--- src/rtl/mem_access_unit.sv ---
// Memory access stage: owns MAR/MDR/IR and sequences fixed-latency word/byte
// accesses to a synchronous memory, returning a one-cycle ready pulse.
//
// state    | meaning
// ---------+----------------------------------------------------------
// S_IDLE   | registers loadable, waiting for a read or write request
// S_ACCESS | memory access in flight, counting down the wait cycles
module mem_access_unit #(
  parameter int          WAIT_CYCLES = 3,
  parameter logic [15:0] IR_RESET    = 16'h0000
) (
  input  logic        clk,
  input  logic        reset,
  input  logic        marE,
  input  logic [15:0] addr_in,
  input  logic        mdrE,
  input  logic [15:0] mdr_in,
  input  logic        irE,
  input  logic        mem_rd_req,
  input  logic        memWriteE,
  input  logic        byte_acc,
  input  logic [15:0] mem_rdata,
  output logic [15:0] mar_out,
  output logic [15:0] mdr_out,
  output logic [15:0] IR,
  output logic [15:0] mem_addr,
  output logic        mem_en,
  output logic        mem_we,
  output logic [1:0]  mem_be,
  output logic [15:0] mem_wdata,
  output logic        mem_ready,
  output logic        unaligned
);

  typedef enum logic {S_IDLE, S_ACCESS} state_t;

  localparam logic [3:0] CNT_INIT = 4'(WAIT_CYCLES - 1);

  state_t      r_state, w_state_nxt;
  logic [3:0]  r_cnt, w_cnt_nxt;
  logic [15:0] r_mar, r_mdr, r_ir;
  logic        r_is_wr, r_is_byte, r_unal;
  logic        w_idle, w_start, w_done;
  logic [15:0] w_mar_nxt;

  assign w_idle    = (r_state == S_IDLE);
  assign w_mar_nxt = (w_idle && marE) ? addr_in : r_mar;

  always_ff @(posedge clk or posedge reset) begin
    if (reset) begin
      r_state <= S_IDLE;
      r_cnt   <= 4'd0;
    end else begin
      r_state <= w_state_nxt;
      r_cnt   <= w_cnt_nxt;
    end
  end

  always_comb begin
    w_state_nxt = r_state;
    w_cnt_nxt   = r_cnt;
    w_start     = 1'b0;
    w_done      = 1'b0;
    case (r_state)
      S_IDLE: begin
        if (mem_rd_req || memWriteE) begin
          w_start     = 1'b1;
          w_state_nxt = S_ACCESS;
          w_cnt_nxt   = CNT_INIT;
        end
      end
      S_ACCESS: begin
        if (r_cnt == 4'd0) begin
          w_done      = 1'b1;
          w_state_nxt = S_IDLE;
        end else begin
          w_cnt_nxt = r_cnt - 4'd1;
        end
      end
      default: w_state_nxt = S_IDLE;
    endcase
  end

  always_ff @(posedge clk or posedge reset) begin
    if (reset) begin
      r_mar     <= 16'h0000;
      r_mdr     <= 16'h0000;
      r_ir      <= IR_RESET;
      r_is_wr   <= 1'b0;
      r_is_byte <= 1'b0;
      r_unal    <= 1'b0;
    end else begin
      r_mar <= w_mar_nxt;
      if (w_idle && mdrE)
        r_mdr <= mdr_in;
      else if (w_done && !r_is_wr)
        r_mdr <= mem_rdata;
      // IR takes the MDR value from before this edge
      if (w_idle && irE)
        r_ir <= r_mdr;
      if (w_start) begin
        r_is_wr   <= memWriteE;
        r_is_byte <= byte_acc;
      end
      r_unal <= w_start && !byte_acc && w_mar_nxt[0];
    end
  end

  assign mar_out   = r_mar;
  assign mdr_out   = r_mdr;
  assign IR        = r_ir;
  assign mem_addr  = {r_mar[15:1], 1'b0};
  assign mem_en    = (r_state == S_ACCESS);
  assign mem_we    = mem_en && r_is_wr;
  assign mem_ready = mem_en && (r_cnt == 4'd0);
  assign unaligned = r_unal;
  assign mem_wdata = r_is_byte ? {r_mdr[7:0], r_mdr[7:0]} : r_mdr;

  always_comb begin
    mem_be = 2'b00;
    if (mem_en)
      mem_be = !r_is_byte ? 2'b11 : (r_mar[0] ? 2'b10 : 2'b01);
  end

endmodule

--- config.mk ---
export PLATFORM = asap7
export DESIGN_NAME = mem_access_unit
export DESIGN_NICKNAME = d
export VERILOG_FILES = /design/src/rtl/mem_access_unit.sv
export SDC_FILE = /design/constraint.sdc
export NUM_CORES = 1
export LEC_CHECK = 0
export ABC_AREA = 1
export BUFFER_PORTS_ARGS = -buffer_cell BUFx2_ASAP7_75t_R
export CORE_MARGIN = 1.2
export CORE_UTILIZATION = 40
export CORNER = TC
export CTS_BUF_LIST = BUFx4_ASAP7_75t_R
export DETAILED_ROUTE_END_ITERATION = 7
export HOLD_SLACK_MARGIN = 15.0
export PLACE_DENSITY = 0.7
export SKIP_LAST_GASP = 1
export SLEW_MARGIN = 20
export SYNTH_ARGS = -nofsm -noshare
export SYNTH_HDL_FRONTEND = slang
export SYNTH_SLANG_ARGS = --single-unit
--- constraint.sdc ---
# times in ps, capacitances in fF
create_clock -name clk -period 241 [get_ports clk]
set_input_delay 24.1 -clock clk [delete_from_list [all_inputs] [get_ports clk]]
set_output_delay 24.1 -clock clk [all_outputs]
set_load 2 [all_outputs]
# After elaboration in Yosys (flattened, before gate mapping)
# Cells that the tools add are included.
[word_totals]
elab_cells = 43
regBits = 56
out_inout_bits = 86
input_bits = 56
[op_classes]
n_addsub = 1
muxes = 16
n_bitwise = 1
n_reduce_logical = 14
eq_ne = 2
[ops]
columns = ["cell", "count"]
rows = [
  ["$mux W16", 3],
  ["$logic_and A1 B1 Y1", 8],
  ["$mux W4", 2],
  ["$pmux W4 S2", 1],
  ["$mux W1", 6],
  ["$mux W2", 3],
  ["$logic_not A4 Y1", 1],
  ["$sub A4 B1 Y4 const B", 1],
  ["$logic_not A1 Y1", 2],
  ["$ne A2 B1 Y1 const B", 1],
  ["$ne A2 B2 Y1 const B", 1],
  ["$pmux W1 S2", 1],
  ["$reduce_and A2 Y1", 1],
  ["$reduce_bool A2 Y1", 1],
  ["$logic_or A1 B1 Y1", 1],
  ["$not A1 Y1", 1],
]

# Depth between registers and ports, before layout
# Gate-level depths: netlist of run 1.
[depth]
word_depth = 6
ltp_mapped = 8

# Least setup slack after synthesis of run 1
# No wires, ideal clock.
[synth_path]
path_type = "register to register"
start = "register r_cnt[1]"
end = "register r_mdr[0], in the netlist mdr_out[0]"
setup_slack_ps = -25.8
arrival_time_ps = 245.0
n_path_buf = 1
stages_incl_launch_ff = 7
synth_period_minus_slack_ps = 266.8
setup_time_ps = 21.7
cell_sequence = "DFFASRHQNx1 NAND3x2 NOR2x2 AOI21x1 BUFx12f NAND2x2 NAND2x2"
[synth_between]
elab_chain_len = 5
[synth_lines]
columns = ["element", "line", "source"]
rows = [
  ["start, declared", "40", "logic [3:0] r_cnt, w_cnt_nxt;"],
  ["start signal, assigned", "55", "r_cnt <= w_cnt_nxt;"],
  ["$logic_not A4 Y1", "73", "if (r_cnt == 4'd0) begin"],
  ["$mux W1", "73", ""],
  ["$mux W1", "64", "case (r_state)"],
  ["$logic_and A1 B1 Y1", "96", "else if (w_done && !r_is_wr)"],
  ["$reduce_bool A2 Y1 (no source line)", "-", ""],
  ["end signal, assigned", "95", "r_mdr <= mdr_in;"],
  ["end signal, assigned", "97", "r_mdr <= mem_rdata;"],
  ["end, declared", "41", "logic [15:0] r_mar, r_mdr, r_ir;"],
]
# Every way passes these cells.
# A chain may end at the register's enable or synchronous reset.

# Final worst setup path of run 1
[layout_path]
start = "register r_is_byte"
end = "output port mem_wdata[13]"
[layout_between]
elab_chain_len = 1
[layout_lines]
columns = ["element", "line", "source"]
rows = [
  ["start, declared", "42", "logic r_is_wr, r_is_byte, r_unal;"],
  ["start signal, assigned", "103", "r_is_byte <= byte_acc;"],
  ["$mux W16", "117", "assign mem_wdata = r_is_byte ? {r_mdr[7:0], r_mdr[7:0]} : r_mdr;"],
  ["end, declared", "30", "output logic [15:0] mem_wdata,"],
]
# Every way passes these cells.

==> flow_summary.yaml, run 1 <==
cells_and_area:
  fill_cells: 632
  syn2layout_area_growth_pct: 47.4
  num_antenna_cells: 0
  final_cells: 730
  finalInstanceArea_sq_um: 70.7
  final_nets: 705
  drive_gt1_frac: 0.478
critical_path:
  cp-end-kind: "output port"
  r2r-start: "mem_en"
  crit_family: "flip-flops"
  critPathBufInv: 2
  worst_setup_path_start_kind: "flip-flop"
  critical_path.max_fanout: 16
  reg2regPathDepth: 9
  slowest_stage: "DFFASRHQNx1"
  timing.setup.critical_path_class: "flip-flop to output port"
  max_stage_delay_ps: 69
  r2r_slack_ps: -4
  reg2reg_to: "mdr_out[3]"
  crit_chain: "BUFx6f > NOR2x1 > AO21x1 > BUFx2"
  critPathRequiredTime_ps: 217
  cp_data_arrival_time_ps: 223
routing:
  viasPerCell: 5.47
  drcViolationCount: 0
  drtAntennaViolNets: 0
  firstDrtPassIters: 4
  wire_per_inst_um: 1.56
  routed_wl_mm: 1.14
  drt_iter0_drc: 75
  routed-via-count: 3994
timing:
  fin_worst_skew_ps: 4.35
  tightestPinTransition_ps: 111
  fin_setup_tns_ps: -76.9
  rsz0062_at_grt: "yes"
  period_needed_ps: 248
  max-slew-margin-rel: 0.652
  clock.fmax_ghz: 4.04
  drv_slew: 0
  hold_viol: 0
  finalCritPeriodShare: 1.03
  setup_violations: 24
  fin_ws_ps: -6.51
clock_network:
  ctsRootBufferMaster: "BUFx4"
  clkLatencyLatePin_ps: 60
  cts_tree: "done"
  clockBufferDepth: 2
  clk_pin_slew_worst_paths_ps: 30
  cts_buffers: 5
  cts_sinks: 56
  htree_levels: 2
worst_hold_path:
  hold_path_class: "input port to flip-flop"
  hold_end: "mdr_out[8]"
  min-delay-start: "mem_rdata[8]"
  holdPathStages: 6
placed_design:
  dp_hpwl_um: 861
  dpl_cell_area_sq_um: 61.7
  place.gp.congestion: 0.546
  dpl.cell_count: 619
  io_buffers: 140
pwr:
  ir_worst_vdd_mv: 12.9
  powerDensity_nw_per_um2: 24400
  power_leakage_nw: 51.5
synth:
  synth_area_sq_um: 48.0
  ys_seq_area_frac: 0.442
  ys_seq_elements: 56
  syn_inst: 366
  yosysUniqueCellTypes: 24
  synth-warning-count: 1
  syn_avg_cell_area_sq_um: 0.131
floorplan:
  die_area_sq_um: 178
  start_util: 0.407
  core.rowCount: 40
  coreArea_sq_um: 118
  die_y_um: 13.4
  pin_count: 142
  die_w_um: 13.4
global_routing:
  grt_overflow: 0
  grtUsageTotal: 0.0776
  grt_pass1_vias: 3978
  grt_pass1_wl_mm: 1.82
  grt_max_degree: 57
flow_run:
  maxCapViolations: 0
status:
  violations: "setup timing"
  outcome: "finished with violations"
-- synthesized netlist by cell type --
cell	count	area, sq um
BUFx2	38	2.77
DFFASRHQNx1	56	21.2
OA21x2	4	0.408
INVx1	74	3.24
NOR2x2	2	0.292
AND2x2	3	0.262
AND3x1	15	1.31
NAND3x2	1	0.292
NAND2x2	22	3.21
NOR2x1	27	2.36
BUFx12f	2	0.525
INVx2	1	0.0583
INVx8	1	0.146
AO21x1	40	3.50
AOI21x1	4	0.467
NOR3x1	2	0.321
NAND2x1	32	2.80
TIEHIx1	1	0.0437
BUFx6f	1	0.146
OA211x2	1	0.117
XNOR2x2	1	0.160
TIELOx1	1	0.0437
OAI21x1	36	4.20
OR2x2	1	0.0875
-- placed cells by master (no fill, tap or decap), drive strengths merged --
cell type  count
OAI21         36
NAND2         54
TIELO          1
INV           79
AO21          40
NOR2          29
OA211          1
AND2           3
NOR3           2
BUF          267
AND3          15
TIEHI         56
AOI21          4
DFFASRHQN     56
OR2            1
NAND3          1
XNOR2          1
OA21           4
-- worst register-to-register path, delay by kind of cell, from the launching register on --
kind                   cells  stage delay [ps]
and+or+nand+nor            4               52
buffers and inverters      4               87
AOI/OAI and AO/OA          1               21
DFF                        1               67
-- worst max path at each step --
stage          startpoint            end  slack [ps]  cells after the start
3_5_place_dp       mem_en     mdr_out[1]           5                      7
4_1_cts         r_is_byte  mem_wdata[11]          -6                      4
2_1_floorplan    r_cnt[1]     mdr_out[0]         -24                      6
6_report        r_is_byte  mem_wdata[13]          -7                      4
3_3_place_gp       mem_en    mdr_out[13]          10                      7
5_1_grt         r_is_byte  mem_wdata[14]         -15                      4
-- registers in the layout, indices dropped and copies added (netlist names) --
register / cells
unaligned: 1
mdr_out: 16
r_cnt: 4
r_is_byte: 1
mem_en: 1
IR: 16
r_is_wr: 1
mar_out: 16
-- layer usage --
metal  routed length (um)  up-vias  part of all wire  global-route usage
M7                      0        -                 0                   0
M6                      0        0                 0                   0
M5                     79        0             0.069              0.0329
M4                     94       93             0.083              0.0233
M3                    580      247              0.51               0.164
M2                    383     2064              0.34               0.158
M1                      -     1590                 -                   -
-- what timing repair did --
item | in CTS | in global routing
hold buffers | 96 | 1
endpoints found under the hold margin | 95 | 1
endpoints found under the setup margin | 11 | 33
setup buffers | 5 | 1
pin swaps | 1 | 0
resized for setup | 8 | 8
-- kinds of logic (layout without fill, tap and decap cells) --
logic type	after synthesis	count (layout)	share of synthesized area
compound gates	85	85	0.181
xor+xnor	1	1	0.00334
buf+inv	117	346	0.143
flops	56	56	0.442
other cells	2	57	0.00182
simple gates	105	105	0.228
-- stage by stage --
stage / setup slack, ps / power (mW) / utilization / hold slack [ps]
finish: -6.51 / 1.73 / 0.600 / 15.8
global route: -14.8 / 1.80 / 0.600 / 15.2
floorplan: -23.7 / 1.26 / - / 32.4
detailed placement: 5.14 / 1.54 / 0.524 / 52.0
global placement: 10.2 / 1.53 / 0.524 / 52.1
CTS: -6.35 / 1.72 / 0.595 / 15.5
-- where the power goes --
group          internal (mW)  total (mW)  leakage [nW]  switching (mW)
logic                  0.496        1.10          41.3           0.599
registers              0.429       0.502          9.35          0.0732
clock network         0.0429       0.131         0.827          0.0879
total                  0.968        1.73          51.5           0.760
-- layout make-up --
class | instances | area, sq um | share of cell area
Sequential cell | 56 | 21.2 | 0.300
Timing Repair Buffer | 262 | 20.5 | 0.290
Multi-Input combinational cell | 191 | 20.0 | 0.282
Inverter | 76 | 3.46 | 0.0489
Tie cell | 57 | 2.49 | 0.0353
Tap cell | 80 | 2.33 | 0.0330
Clock buffer | 5 | 0.510 | 0.00722
Clock inverter | 3 | 0.219 | 0.00309
No activity file was read; power rests on OpenSTA's default activity.
==> inputs of run 2 (changes only) <==
--- a/config.mk
+++ b/config.mk
@@ -8,12 +8,13 @@
 export ABC_AREA = 1
 export BUFFER_PORTS_ARGS = -buffer_cell BUFx2_ASAP7_75t_R
 export CORE_MARGIN = 1.2
-export CORE_UTILIZATION = 40
+export CORE_UTILIZATION = 44
 export CORNER = TC
 export CTS_BUF_LIST = BUFx4_ASAP7_75t_R
 export DETAILED_ROUTE_END_ITERATION = 7
 export HOLD_SLACK_MARGIN = 15.0
-export PLACE_DENSITY = 0.7
+export PLACE_DENSITY = 0.76
+export REMOVE_ABC_BUFFERS = 1
 export SKIP_LAST_GASP = 1
 export SLEW_MARGIN = 20
 export SYNTH_ARGS = -nofsm -noshare
==> flow_summary.yaml, run 2 (same netlist as run 1, synthesis figures left out) <==
pwr:
  p_total_mw: 1.75
  power_leakage_nw: 52.4
  ir_worst_vdd_mv: 11.6
  powerDensity_nw_per_um2: 24700
status:
  outcome: "finished with violations"
  violations: "setup timing"
cells_and_area:
  syn2layout_area_growth_pct: 48.0
  final_common_cell: "BUFx2"
  drive_gt1_frac: 0.482
  utilization: 0.667
  final_cell_mix: "231 x BUFx2, 73 x INVx1, 56 x DFFASRHQNx1, 56 x TIEHIx1, 40 x AO21x1"
  final_cells: 726
  final_nets: 705
  num_antenna_cells: 0
  finalInstanceArea_sq_um: 71.0
timing:
  max-slew-margin-rel: 0.742
  hold_viol: 0
  clock.fmax_ghz: 4.02
  period_needed_ps: 249
  drv_slew: 0
  rsz0062_at_grt: "yes"
  setup_violations: 13
  fin_ws_ps: -7.86
  fin_worst_skew_ps: 3.93
  fin_setup_tns_ps: -65.6
  finalCritPeriodShare: 1.03
  tightestPinTransition_ps: 82.6
placed_design:
  place.gp.congestion: 0.545
  dpl.cell_count: 616
  io_buffers: 140
  dpl_cell_area_sq_um: 61.8
  dp_hpwl_um: 844
clock_network:
  clk_pin_slew_worst_paths_ps: 29
  cts_sinks: 56
  clkLatencyLatePin_ps: 60
  clockBufferDepth: 2
  htree_levels: 2
  ctsRootBufferMaster: "BUFx4"
  cts_buffers: 5
  cts_tree: "done"
floorplan:
  core.rowCount: 38
  die_w_um: 12.8
  coreArea_sq_um: 106
  pin_count: 142
  die_y_um: 12.8
  start_util: 0.451
  die_area_sq_um: 165
routing:
  drtAntennaViolNets: 0
  firstDrtPassIters: 4
  drt_iter0_drc: 108
  viasPerCell: 5.65
  routed-via-count: 4101
  drcViolationCount: 0
  routed_wl_mm: 1.20
  wire_per_inst_um: 1.65
critical_path:
  critPathRequiredTime_ps: 217
  timing.setup.critical_path_class: "flip-flop to output port"
  r2r_slack_ps: -1
  reg2reg_to: "mdr_out[2]"
  slowest_stage: "DFFASRHQNx1"
  crit_family: "flip-flops"
  cp_data_arrival_time_ps: 225
  r2r-start: "mem_en"
  reg2regPathDepth: 7
  critical_path.max_fanout: 10
  worst_setup_path_start_kind: "flip-flop"
  cp-end-kind: "output port"
  crit_chain: "BUFx6f > NOR2x1 > AO21x1 > BUFx2"
  max_stage_delay_ps: 76
  critPathBufInv: 2
worst_hold_path:
  hold_path_class: "input port to flip-flop"
  min-delay-start: "mem_rdata[2]"
  hold_end: "mdr_out[2]"
  holdPathStages: 6
flow_run:
  maxCapViolations: 0
global_routing:
  grt_overflow: 0
  grtUsageTotal: 0.0896
  grt_pass1_vias: 4134
  grt_max_degree: 38
  grt_pass1_wl_mm: 1.93
-- run 2: how the worst max path moves through the flow --
stage	startpoint	end	slack, ps	depth (start not counted)
finish	r_is_byte	mem_wdata[8]	-8	4
global route	mem_en	mem_ready	-17	6
CTS	r_is_byte	mem_wdata[13]	-6	4
detailed placement	mem_en	mdr_out[15]	5	8
global placement	mem_en	mdr_out[15]	10	8
floorplan	mem_en	mdr_out[10]	-310	5
-- run 2: worst reg2reg max path: cells and delay by family (launching register included) --
kind	cells	stage delay [ps]
flip-flops	1	69
AO/OA/AOI/OAI	1	26
AND/OR/NAND/NOR	3	51
buffers and inverters	3	79
-- run 2: layout make-up --
| cell class | count | area [sq um] |
|---|---|---|
| repair buffers | 262 | 20.8 |
| fillers | 531 | 35.4 |
| flip-flops and latches | 56 | 21.2 |
| multi-input cells | 191 | 20.1 |
| well taps | 76 | 2.22 |
| clock buffers | 6 | 0.612 |
| clock inverters | 2 | 0.146 |
| tie cells | 57 | 2.49 |
| inverters | 76 | 3.46 |
-- run 2: power by group --
group | leakage [nW] | switching [mW] | internal (mW)
combinational | 42.2 | 0.610 | 0.506
clock | 0.870 | 0.0853 | 0.0484
sequential | 9.35 | 0.0753 | 0.429
-- run 2: layer usage --
layer  track usage  wire length (um)
M3           0.198               618
M6               0                 0
M2           0.175               386
M4          0.0330               133
M7               0                 0
M5          0.0290                60
-- run 2: timing repair --
item,4_1_cts,5_1_grt
hold endpoints to repair,57,0
cloned,0,2
setup buffers,5,0
gates resized for setup,14,12
setup endpoints to repair,12,29
pin swaps,2,2
hold buffers,96,0
-- run 2: through the flow --
step / setup slack (ps) / hold slack [ps]
after floorplan: -310 / 32.4
after global placement: 9.78 / 44.8
after detailed placement: 5.15 / 46.1
after CTS: -5.78 / 15.2
after global routing: -16.7 / 15.6
final: -7.86 / 16.4
